`config.mk`:
```
export PLATFORM = ihp-sg13g2
export DESIGN_NAME = uart_tx_fifo
export DESIGN_NICKNAME = d
export VERILOG_FILES = /design/src/rtl/uart_pkg.sv /design/src/rtl/uart_fifo.sv /design/src/rtl/uart_tx_fifo.sv
export SDC_FILE = /design/constraint.sdc
export NUM_CORES = 1
export LEC_CHECK = 0
export BUFFER_PORTS_ARGS = -buffer_cell sg13g2_buf_1
export CAP_MARGIN = 15
export CORE_MARGIN = 24
export CORE_UTILIZATION = 35
export CTS_BUF_LIST = sg13g2_buf_2 sg13g2_buf_4 sg13g2_buf_8
export DETAILED_ROUTE_END_ITERATION = 10
export GPL_ROUTABILITY_DRIVEN = 1
export GPL_TIMING_DRIVEN = 0
export PLACE_DENSITY = 0.52
export REMOVE_ABC_BUFFERS = 1
export SETUP_SLACK_MARGIN = 0.15
export SLEW_MARGIN = 10
export SYNTH_ARGS = -nofsm -noshare
export SYNTH_HDL_FRONTEND = slang
export SYNTH_HIERARCHICAL = 1
export SYNTH_SLANG_ARGS = --single-unit
```
`constraint.sdc`:
```
create_clock -name clk -period 1.8 [get_ports clk]
set_input_delay 0.54 -clock clk [delete_from_list [all_inputs] [get_ports clk]]
set_output_delay 0.54 -clock clk [all_outputs]
set_load 0.1 [all_outputs]
```
`src/rtl/uart_pkg.sv`:
```
// rtl/uart_pkg.sv - shared types and helpers for the queued UART transmitter
package uart_pkg;

  typedef enum logic [1:0] {PARITY_NONE, PARITY_EVEN, PARITY_ODD} parity_e;

  typedef enum logic [2:0] {IDLE, START, DATA, PAR, STOP} tx_state_e;

  // Word is zero-extended to 9 bits by callers; padding zeros leave the XOR unchanged.
  function automatic logic parity_bit(input parity_e mode, input logic [8:0] word);
    return (mode == PARITY_ODD) ? ~^word : ^word;
  endfunction

endpackage

```
`src/rtl/uart_fifo.sv`:
```
// rtl/uart_fifo.sv - first-word-fall-through synchronous FIFO
module uart_fifo #(
  parameter int WIDTH = 8,
  parameter int DEPTH = 4
) (
  input  logic                     clk,
  input  logic                     rst_ni,
  input  logic                     push,
  input  logic                     pop,
  input  logic [WIDTH-1:0]         wdata,
  output logic [WIDTH-1:0]         rdata,
  output logic                     full,
  output logic                     empty,
  output logic [$clog2(DEPTH):0]   level
);

  localparam int AW = $clog2(DEPTH);

  logic [WIDTH-1:0] mem [DEPTH];
  logic [AW-1:0]    wr_ptr;
  logic [AW-1:0]    rd_ptr;
  logic [AW:0]      count;
  logic             do_push;
  logic             do_pop;

  // A full FIFO refuses pushes even when a pop frees a slot this cycle.
  assign do_push = push && !full;
  assign do_pop  = pop && !empty;

  assign full  = (count == (AW+1)'(DEPTH));
  assign empty = (count == '0);
  assign level = count;
  assign rdata = mem[rd_ptr];

  always_ff @(posedge clk or negedge rst_ni) begin
    if (!rst_ni) begin
      wr_ptr <= '0;
      rd_ptr <= '0;
      count  <= '0;
    end else begin
      if (do_push) wr_ptr <= wr_ptr + AW'(1);
      if (do_pop)  rd_ptr <= rd_ptr + AW'(1);
      case ({do_push, do_pop})
        2'b10:   count <= count + (AW+1)'(1);
        2'b01:   count <= count - (AW+1)'(1);
        default: count <= count;
      endcase
    end
  end

  always_ff @(posedge clk) begin
    if (do_push) mem[wr_ptr] <= wdata;
  end

endmodule

```
`src/rtl/uart_tx_fifo.sv`:
```
// rtl/uart_tx_fifo.sv - parametrised UART transmitter fed by a valid/ready input queue
module uart_tx_fifo
  import uart_pkg::*;
#(
  parameter int      CLOCKS_PER_BAUD = 33,
  parameter int      DATA_BITS       = 8,
  parameter parity_e PARITY          = PARITY_NONE,
  parameter int      STOP_BITS       = 1,
  parameter int      FIFO_DEPTH      = 4
) (
  input  logic                          clk,
  input  logic                          rst_ni,
  input  logic [DATA_BITS-1:0]          data_i,
  input  logic                          valid_i,
  output logic                          ready_o,
  output logic                          tx,
  output logic                          busy_o,
  output logic                          done_o,
  output logic [$clog2(FIFO_DEPTH):0]   level_o
);

  localparam int BAUD_W = $clog2(CLOCKS_PER_BAUD);
  localparam int BIT_W  = $clog2(DATA_BITS + 1);

  tx_state_e            state, state_d;
  logic [BAUD_W-1:0]    baud_cnt, baud_d;
  logic [BIT_W-1:0]     bit_cnt, bit_d;
  logic [DATA_BITS-1:0] shift, shift_d;
  logic                 par_q, par_d;
  logic [DATA_BITS-1:0] fifo_rdata;
  logic                 fifo_full;
  logic                 fifo_empty;
  logic                 pop;
  logic                 baud_end;

  uart_fifo #(
    .WIDTH (DATA_BITS),
    .DEPTH (FIFO_DEPTH)
  ) u_fifo (
    .clk   (clk),
    .rst_ni(rst_ni),
    .push  (valid_i),
    .pop   (pop),
    .wdata (data_i),
    .rdata (fifo_rdata),
    .full  (fifo_full),
    .empty (fifo_empty),
    .level (level_o)
  );

  assign ready_o  = !fifo_full;
  assign busy_o   = (state != IDLE) || (level_o != '0);
  assign baud_end = (baud_cnt == BAUD_W'(CLOCKS_PER_BAUD - 1));

  always_ff @(posedge clk or negedge rst_ni) begin
    if (!rst_ni) begin
      state    <= IDLE;
      baud_cnt <= '0;
      bit_cnt  <= '0;
      shift    <= '0;
      par_q    <= 1'b0;
    end else begin
      state    <= state_d;
      baud_cnt <= baud_d;
      bit_cnt  <= bit_d;
      shift    <= shift_d;
      par_q    <= par_d;
    end
  end

  always_comb begin
    state_d = state;
    baud_d  = baud_cnt;
    bit_d   = bit_cnt;
    shift_d = shift;
    par_d   = par_q;
    pop     = 1'b0;
    tx      = 1'b1;
    done_o  = 1'b0;

    if (state != IDLE) begin
      baud_d = baud_end ? '0 : baud_cnt + BAUD_W'(1);
    end

    case (state)
      IDLE: begin
        baud_d = '0;
        bit_d  = '0;
        if (!fifo_empty) begin
          pop     = 1'b1;
          shift_d = fifo_rdata;
          par_d   = parity_bit(PARITY, 9'(fifo_rdata));
          state_d = START;
        end
      end
      START: begin
        tx = 1'b0;
        if (baud_end) state_d = DATA;
      end
      DATA: begin
        tx = shift[0];
        if (baud_end) begin
          shift_d = shift >> 1;
          if (bit_cnt == BIT_W'(DATA_BITS - 1)) begin
            bit_d   = '0;
            state_d = (PARITY != PARITY_NONE) ? PAR : STOP;
          end else begin
            bit_d = bit_cnt + BIT_W'(1);
          end
        end
      end
      PAR: begin
        tx = par_q;
        if (baud_end) state_d = STOP;
      end
      STOP: begin
        // bit_cnt is reused here to count stop bits.
        if (baud_end) begin
          if (bit_cnt == BIT_W'(STOP_BITS - 1)) begin
            done_o = 1'b1;
            bit_d  = '0;
            if (!fifo_empty) begin
              pop     = 1'b1;
              shift_d = fifo_rdata;
              par_d   = parity_bit(PARITY, 9'(fifo_rdata));
              state_d = START;
            end else begin
              state_d = IDLE;
            end
          end else begin
            bit_d = bit_cnt + BIT_W'(1);
          end
        end
      end
      default: state_d = IDLE;
    endcase
  end

endmodule

```
# Word-level counts from Yosys, hierarchy flattened
# Memory sizes are Yosys's and may differ from the RTL's.
# Index checks and enable logic that the tools add are counted.
[word_totals] memories=1 wordCells=87 ram_bits=32 input_bits=11 ff_bits=29
[mem_list] memory="u_fifo.mem" depth=4 width=8 read_ports=1 rd_ports_with_merged_regs=0 write_ports=1 line_no="uart_fifo.sv:19" source="logic [WIDTH-1:0] mem [DEPTH];"
[op_classes] n_mux=37 eq_ne=16 n_addsub=6 reduce_logical=19
[ops] op="8-bit 2-to-1 mux" count=4
[ops] op="8-bit case mux with 3 select lines" count=1
[ops] op="3-bit 2-to-1 mux" count=7
[ops] op="6-bit 2-to-1 mux" count=3
[ops] op="4-bit 2-to-1 mux" count=4
[ops] op="3-bit case mux with 5 select lines" count=1
[ops] op="2-bit inequality test, second input constant" count=7
[ops] op="1-bit 2-to-1 mux" count=12
[ops] op="4-bit case mux with 3 select lines" count=1
[ops] op="3-bit nonzero test" count=3
[ops] op="9-bit parity" count=1
[ops] op="7-bit AND reduction" count=1
[ops] op="6-bit by 1-bit adder with 6-bit output, second input constant" count=1
[ops] op="3-bit by 2-bit equality test with 1-bit output, second input constant" count=2
[ops] op="3-bit equality test, second input constant" count=2
[ops] op="6-bit equality test, second input constant" count=1
[ops] op="3-bit logical NOT" count=2
[ops] op="3-bit case mux with 2 select lines" count=1
[ops] op="3-bit AND reduction" count=2
[ops] op="2-bit nonzero test" count=3
[ops] op="2-bit by 1-bit adder with 2-bit output, second input constant" count=2
[ops] op="4-bit by 1-bit adder with 4-bit output, second input constant" count=1
[ops] op="4-bit by 3-bit equality test with 1-bit output, second input constant" count=1
[ops] op="4-bit logical NOT" count=1
[ops] op="11 further kinds" count=14

# Logic depth before layout (Yosys ltp)
# Gate-level depths: netlist of the first run.
[logic_depth] ltp_word=8 ltp_mapped=8 depth_no_buf=8

# By module
# The synthesis of the first run kept the hierarchy.
[modules_own_cells] module="uart_fifo" cells_each=127 area_per_inst_um2=3376.6 seq_area_each_um2=1910.6 n_inst=1
[modules_own_cells] module="uart_tx_fifo" cells_each=129 area_per_inst_um2=2289.7 seq_area_each_um2=1077.8 n_inst=1

# Least setup slack after synthesis of the first run
# No wires, ideal clock.
[synth_timing] path_type="flip-flop to output port" startpoint="register state[2]" endpoint="output busy_o" setup_slack_ns=0.042 path_stages_with_launch=5 t_required_ns=1.260 arrival_time_ns=1.218 path_buffers=2 cell_sequence="dfrbpq_1 -> buf_2 -> buf_1 -> nor3_1 -> nand2_1"
[synth_between] elab_chain_len=2
[synth_rtl] item="start: declaration" line_no="uart_tx_fifo.sv:25" source="tx_state_e state, state_d;"
[synth_rtl] item="start signal: assignment" line_no="uart_tx_fifo.sv:63" source="state <= state_d;"
[synth_rtl] item="3-bit nonzero test" line_no="uart_tx_fifo.sv:52" source="assign busy_o = (state != IDLE) || (level_o != '0);"
[synth_rtl] item="1-bit logical OR" line_no="uart_tx_fifo.sv:52"
[synth_rtl] item="end: declaration" line_no="uart_tx_fifo.sv:17" source="output logic busy_o,"
# Every way passes these cells.

# Final worst setup path of the first run
[layout_timing] startpoint="register baud_cnt[2]" endpoint="output done_o"
[layout_between] elab_chain_len=3
[layout_rtl] item="start: declaration" line_no="uart_tx_fifo.sv:26" source="logic [BAUD_W-1:0] baud_cnt, baud_d;"
[layout_rtl] item="start signal: assignment" line_no="uart_tx_fifo.sv:64" source="baud_cnt <= baud_d;"
[layout_rtl] item="6-bit equality test" line_no="uart_tx_fifo.sv:53" source="assign baud_end = (baud_cnt == BAUD_W'(CLOCKS_PER_BAUD - 1));"
[layout_rtl] item="1-bit 2-to-1 mux" line_no="uart_tx_fifo.sv:118" source="if (baud_end) begin"
[layout_rtl] item="1-bit 2-to-1 mux" line_no="uart_tx_fifo.sv:85" source="case (state)"
[layout_rtl] item="end: declaration" line_no="uart_tx_fifo.sv:18" source="output logic done_o,"
# Every way passes these cells.

==> results, run 1 <==
- By startpoint and endpoint, the worst setup path is classified as reg -> out.
- STA classifies the critical path startpoint as a register.
- After synthesis, the mean cell area works out to 22.13 um2.
- The post-route fraction of the period consumed by the critical path is 89.22%.
- Measured along the x axis, the die boundary spans 175.2 um.
- The synthesized cell area is 0.005666 mm2.
- The global-route wire length before repair is 13950 um.
- The clock latency of the later-clocked register in the worst-skew pair is 0.32 ns.
- The DRC violations left is 0.
- VDD sags by at most 0.007606 V.
- The tightest min-delay check is of the reg -> reg type.
- Sequential cells were found to cover 52.74% of the synthesized design area.
- At the worst endpoint, the arrival time is 1.07 ns.
- The number of global-route vias before repair is 2198.
- CTS placed an instance of buf_4 at the clock tree root.
- The number of register bits inferred by synthesis is 61.
- Of all cell types, the one taking the most synthesized area is dfrbpq_1.
- The number of nets still failing antenna checks after routing is 0.
- Once detailed placement completed, the half-perimeter wirelength came to 6160 um.
- The clock share of power is 23.1%.
- The slew at the pin with the worst max-slew slack is 0.5703 ns.
- Once placement completed, the tool counted placed cells totaling 309.
- For this run the aggregate overflow at the end of global routing stands at 0.
- Setup repair after global routing could not meet its margin everywhere.
- For this run, the leading register cell type out of synthesis is dfrbpq_1.
- Headroom to the max-slew limit came out at 77.25%.
- During tapcell insertion the tool placed 0 well taps.
- The number of diodes is 0.
- The final reports fail on fanout limit.
- The number of maximum-capacitance violations is 0.
- Across all hold checks on the routed design, the worst slack comes to 0.3042 ns.
- The required time reported for the critical path endpoint is 1.26 ns.
- The total power is 4.568 mW.
- Of the total power, combinational logic draws 21.4%.
- The worst setup timing slack at the placement stage is -0.07180 ns.
- Along the worst hold path, the cell count comes to 1.
- Synthesis produced 256 cells.
- The sequential group share of total power is 55.5%.
- The power density over the cells is 695.4 mW/mm2.
- In this run the core area contains 33 standard-cell rows.
- The worst-path maximum fanout is 3.
- The number of different library cells in the post-synthesis netlist is 37.
- The ratio of routed vias to standard cells is 6.015.
- By area the synthesized netlist is led by dfrbpq_1 53%, mux2_1 16%, mux4_1 5.4%.
- The clock period minus worst slack is 1.606 ns.
- At the end of routability-driven placement, the weighted congestion stood at 0.4712.
- The fraction of final layout cells sized beyond drive strength 1 is 16.42%.
- The TritonCTS buffer count is 17.
- The maximum level of the CTS H-tree is 4.
- The finished layout holds 341 standard cells, fillers aside.
- The final hold violation count is 0.
- In the final design database the tool counted 351 nets.
- TritonCTS built the clock tree.
- The number of warning messages in the yosys log is 4.
- In this run the static leakage power is 619.1 nW.
- The total wirelength of the detailed-routed design is 8780 um.
- The violation count after the first detailed-routing iteration is 73.
- The initial antenna violation count is 0.
- The worst-case reg-to-reg path depth is 10.
- Setup slack on the critical path of the routed design comes to 0.1940 ns.
- The routed layout has 2051 vias.
- The proportion of netlist area held by the largest area contributor is 52.74%.
- Measured on the finished design, the core utilization comes to 41.40%.
- The placed cell area is 0.005913 mm2.
- The die is 175.2 um tall.
- In the final routing, the length of wire on Metal2 measures 4781 um.
- Relative to the synthesized area, the layout overhead comes to 15.91%.
- In this run the deepest clock path goes through 2 buffers.
- After clock tree synthesis, the clock-pin slew on the worst setup and hold paths is 0.03 ns.
- The total negative slack for setup checks is 0 ns.
- The startpoint identified for the worst register-to-register timing path is baud_cnt[2]$_DFF_PN0_.
- The number of slew-limit violations in the final report was 0.
- The final worst clock skew is 0.004637 ns.
- Across every metal layer, demand over resource in global routing totals 4.060%.
- For flop-to-flop paths, the worst setup slack is 0.34 ns.
- The sort of element at the end of the critical path is a primary output.
- The first-pass iteration count of the detailed router is 4.
- Dividing the detail-routed wire length by the instance count gives 25.75 um.
- The core region is 0.01587 mm2.
- The number of max-fanout violations in the final report is 1.
- Setup violations remaining at the end of the flow were counted as 0.
- The count of hold-fix buffers inserted at cts is 0.
- The starting density of the core is 35.71%.
- The Metal3 layer wire length in the routed design is 3902 um.
- The total of buffers placed on input and output ports is 17.
- After routing the design area is 0.006568 mm2.
- Entering global routing, the biggest net connects 17 pins.
- The flow ran to the end, but the final reports show violations.
- The top-level I/O count is 18.
- In this run switching power makes up 21.50% of total power.
- The Metal4 wirelength from detailed routing is 96 um.
- The area of the die is 0.03071 mm2.
- In this run the critical register-to-register path is captured at u_fifo/rd_ptr[1]$_DFFE_PN0P_.
- The start point of the worst hold path is u_fifo/wr_ptr[0]$_DFFE_PN0P_.
- The endpoint of the worst hold path is u_fifo/wr_ptr[0]$_DFFE_PN0P_.
- The internal power consumption is 3.585 mW.
- The maximum achievable frequency is 622.7 MHz.
- The CTS sink count is 61.
- The switching power of the nets is 0.9819 mW.
-- layout make-up --
| cell class | instances | area, um2 |
|---|---|---|
| tie cells | 32 | 232.2 |
| clock buffers | 17 | 391.9 |
| multi-input cells | 172 | 2413 |
| fillers | 972 | 9299 |
| clock inverters | 3 | 16.33 |
| inverters | 8 | 48.99 |
| repair buffers | 48 | 466.3 |
| flip-flops and latches | 61 | 2999 |
-- state kept, by name (all words and copies together) (netlist names), 2 cells and up --
name           count
state              3
baud_cnt           6
bit_cnt            4
u_fifo/mem        32
shift              8
u_fifo/level       3
u_fifo/rd_ptr      2
u_fifo/wr_ptr      2
-- cells in the final DEF (no fill, tap or decap), types with 4 or more instances in the layout --
| cell | count |
|---|---|
| buf_4 | 4 |
| xor2_1 | 5 |
| nand2_1 | 12 |
| inv_1 | 10 |
| mux4_1 | 8 |
| buf_8 | 21 |
| xnor2_1 | 12 |
| buf_1 | 32 |
| buf_2 | 8 |
| nor3_1 | 10 |
| and2_1 | 6 |
| tiehi | 32 |
| nand3_1 | 5 |
| a21oi_1 | 7 |
| dfrbpq_1 | 55 |
| nor2_2 | 5 |
| nor2_1 | 11 |
| mux2_1 | 50 |
| o21ai_1 | 7 |
| dfrbpq_2 | 6 |
-- worst max-delay path, cell delays in order, from the launching register on --
cell	delay (ns)
dfrbpq_2	0.19
nor4_2	0.18
nand3_1	0.16
nor2_2	0.09
buf_8	0.12
-- cell families (layout without fill, tap and decap cells) --
group,count (synthesis),in the layout,share of synthesized area [%]
buffers and inverters,22,76,4.995
and+or+nand+nor,74,74,12.14
muxes,58,58,21.39
xor gates and xnor gates,17,17,4.355
DFF,61,61,52.74
other,1,32,0.1281
AOI/OAI and AO/OA,23,23,4.257
-- power by group through the flow --
stage                     clock network [mW]  registers, mW  logic (mW)
after floorplan                            0           2.63       0.654
after global placement                     0           2.59       0.884
after detailed placement                   0           2.55       0.952
after CTS                               1.08           2.53       0.967
after global routing                    1.15           2.57        1.07
final                                   1.06           2.53       0.977
-- what timing repair did --
action                     in CTS  in global routing
setup buffers                   4                  8
gates resized for setup        18                 23
setup endpoints to repair      14                  9
pin swaps                       5                  6
-- cells in the mapped netlist, types with 3 or more instances --
library cell   n
inv_1          8
a22oi_1        3
nor2b_1        4
nand2_1       13
nand3_1        5
a21oi_1        7
o21ai_1        7
dfrbpq_1      61
mux4_1         8
xor2_1         5
nor4_1         3
mux2_1        50
xnor2_1       12
nand2b_1       3
and2_1         6
buf_8          5
nor2_1        14
buf_1          4
a21o_1         3
nor3_1        11
-- worst max-delay path by stage --
stage / from / end / slack, ns / cells after the start
2_1_floorplan: baud_cnt[0]$_DFF_PN0_ / done_o / 0.08 / 3
3_5_place_dp: state[2]$_DFFE_PN0P_ / shift[6]$_DFFE_PN0P_ / -0.07 / 6
4_1_cts: state[2]$_DFFE_PN0P_ / busy_o / 0.02 / 5
6_report: baud_cnt[2]$_DFF_PN0_ / done_o / 0.19 / 4
3_3_place_gp: state[2]$_DFFE_PN0P_ / busy_o / 0.09 / 3
5_1_grt: baud_cnt[2]$_DFF_PN0_ / done_o / 0.11 / 4
-- routing by layer --
| metal | GRT usage, % | up-vias | part of all wire (%) |
|---|---|---|---|
| Metal1 | - | 1098 | - |
| Metal2 | 9.820 | 923 | 54 |
| Metal3 | 6.749 | 30 | 44 |
| Metal4 | 0 | 0 | 1.1 |
| Metal5 | 0 | - | 0 |
Power figures use the tool's default switching activity.
==> run 2: changes to the inputs <==
==> constraint.sdc (replaced) <==
create_clock -name clk -period 1.8 [get_ports clk]
set_input_delay 0.54 -clock clk [delete_from_list [all_inputs] [get_ports clk]]
set_output_delay 0.54 -clock clk [all_outputs]
set_load 0.005 [all_outputs]
==> run 2 against run 1 <==
The run still ends with fanout limit unresolved. Clock skew barely moved. Global-route usage barely moved. Cell area fell by 1.9%.
==> results, run 2 (synthesized netlist as in run 1, its figures left out) <==
- Walking the worst path, the cells encountered are buf_1 > buf_4 > nor3_2 > nand2_1 > buf_1.
- The final hold violation count is 0.
- The flow ran to the end, but the final reports show violations.
- The number of core rows is 33.
- The remaining global-route overflow is 0.
- The number of slew-limit violations in the final report was 0.
- The number of well-tap cells placed is 0.
- The DRC violations left is 0.
- The starting density of the core is 35.71%.
- The first global-routing pass estimated 13910 um of wire.
- The number of max-fanout violations in the final report is 1.
- The relative contribution of combinational cells to total power is 18.8%.
- The total wirelength of the detailed-routed design is 8632 um.
- The count of vias placed by the detailed router is 2014.
- In this design, the largest share of critical-path delay is due to buffers and inverters.
- The first-pass iteration count of the detailed router is 4.
- Of the total power, the share spent switching nets is 19.37%.
- The H-tree generated during clock tree synthesis spans 4 levels.
- The violation count after the first detailed-routing iteration is 95.
- TritonCTS built the clock tree.
- The area of the die is 0.03071 mm2.
- The clock reaches the later pin of the worst-skew pair after 0.32 ns.
- Adding up every negative setup slack in the final design gives 0 ns.
- The clock period minus worst slack is 1.590 ns.
- STA classifies the critical path endpoint as a primary output.
- The maximum clock path buffer count is 2.
- The relative area change from synthesis to final layout is 13.67%.
- The number of maximum-capacitance violations is 0.
- The library cells used most frequently in the layout, excluding fill and tap cells, are 56 x dfrbpq_1, 50 x mux2_1, 36 x buf_1.
- The die boundary width is 175.2 um.
- The area of the core region is 0.01587 mm2.
- Detailed placement ended at an HPWL of 6160 um.
- The final worst clock skew is 0.004628 ns.
- In this run the static leakage power is 624.9 nW.
- In the routed layout, each cell is associated on average with a via count of 5.976.
- STA puts the critical path data required time at 1.26 ns.
- The delay contributed by the slowest stage of the critical path is 0.18 ns.
- The final reports fail on fanout limit.
- In this run, post-CTS hold repair placed 0 buffers.
- The most numerous cell type found on the critical path is buf_1.
- The post-route fraction of the period consumed by the critical path is 88.33%.
- The slew at the pin with the worst max-slew slack is 0.5704 ns.
- The number of global-route vias before repair came to 2189.
- Derived from the worst setup path, the maximum achievable clock frequency is 629.0 MHz.
- The clock-pin transition on the worst setup and hold timing paths is 0.03 ns.
- Entering global routing, the biggest net connects 17 pins.
- TritonCTS created 17 clock buffers.
- The switching power of the nets is 0.8560 mW.
- The worst-path maximum fanout is 8.
- The root buffer cell is buf_4.
- The total of buffers placed on input and output ports is 17.
- Headroom to the max-slew limit came out at 77.25%.
- The initial antenna violation count was 0.
- The arrival time at the worst endpoint is 1.05 ns.
- 0 antenna diodes ended up in the layout.
- The largest registers in the layout are u_fifo/mem: 32 flops, shift: 8 flops, baud_cnt: 6 flops.
- Leaving out fill and tap cells, the most frequent cell in the layout is dfrbpq_1.
- Setup violations remaining at the end of the flow were counted as 0.
- The class of the most critical setup path is reg -> out.
- The sequential group share of total power is 57.3%.
- The largest register by flop count is u_fifo/mem.
- The power density over the cells is 686.2 mW/mm2.
- Across the VDD grid, the largest voltage drop is 0.007606 V.
- The total power is 4.420 mW.
- Global routing used 4.053% of the available tracks.
- The die extent in y is 175.2 um.
- The standard cell with the maximum stage delay on the critical path is dfrbpq_1.
- The number of nets still failing antenna checks after routing is 0.
- 18 I/O pins were placed.
- Dividing the detail-routed wire length by the instance count gives 25.61 um.
- Cell internal power was estimated by the tool at 3.563 mW.
- The worst setup path is launched from a register.
- At the end of routability-driven placement, the weighted congestion stood at 0.4712.
- The CTS sink count is 61.
- The final cell utilization of the core is 40.59%.
- The class of the tightest hold or removal check is reg -> reg.
- The register with the most flip-flops in the layout has 32 of them.
- Together, buffers and inverters on the worst path number 3.
- The share of total power dissipated in the clock network is 23.9%.
- Setup repair after global routing could not meet its margin everywhere.
- The final layout contains 347 nets.
- Cells with a size suffix above 1 make up 12.76% of the layout.
==> run 2: worst paths after layout <==
path                                              start  cells after the start                      endpoint  slack, ns
max reg2reg                       baud_cnt[2]$_DFF_PN0_                     10  u_fifo/rd_ptr[1]$_DFFE_PN0P_       0.35
min                        u_fifo/wr_ptr[0]$_DFFE_PN0P_                      1  u_fifo/wr_ptr[0]$_DFFE_PN0P_       0.30
min in group asynchronous                        rst_ni                      2          state[1]$_DFFE_PN0P_       0.52
min reg2reg                u_fifo/wr_ptr[0]$_DFFE_PN0P_                      1  u_fifo/wr_ptr[0]$_DFFE_PN0P_       0.30
max in group asynchronous                        rst_ni                      4          state[0]$_DFFE_PN0P_       0.70
max                                state[2]$_DFFE_PN0P_                      5                        busy_o       0.21
==> run 2: power by group through the flow <==
stage               Clock [mW]  Combinational, mW  Sequential, mW
global placement             0              0.763            2.59
floorplan                    0              0.632            2.53
CTS                       1.08              0.838            2.53
detailed placement           0              0.831            2.55
global route              1.15              0.926            2.57
finish                    1.06              0.832            2.53
==> run 2: final cells by class <==
type                    count  area (um2)
inverters                   8       45.36
clock inverters             3       16.33
fillers                   973        9426
multi-input cells         172        2399
tie cells                  32       232.2
repair buffers             44       359.3
flip-flops and latches     61        2997
clock buffers              17       391.9
==> run 2: per-layer routing <==
metal	vias up	global-route usage, %	routed length, um
Metal5	-	0	0
Metal4	0	0	47
Metal3	17	6.737	3918
Metal2	908	9.805	4666
Metal1	1089	-	-
==> run 2: stage by stage <==
step | hold WS (ns) | instance area [um2] | std cells | setup WS (ns)
after detailed placement | 0.2984 | 5913 | 309 | -0.07180
after floorplan | 0.2807 | 5652 | 273 | 0.4347
final | 0.3042 | 6441 | 337 | 0.2101
after global placement | 0.2976 | 5775 | 290 | 0.1231
after global routing | 0.3259 | 6441 | 337 | 0.1196
after CTS | 0.3099 | 6369 | 331 | 0.01075
==> run 2: repair_timing <==
item,in CTS,in global routing
pin swaps,2,4
setup buffers,2,6
endpoints found under the setup margin,11,8
resized for setup,5,13
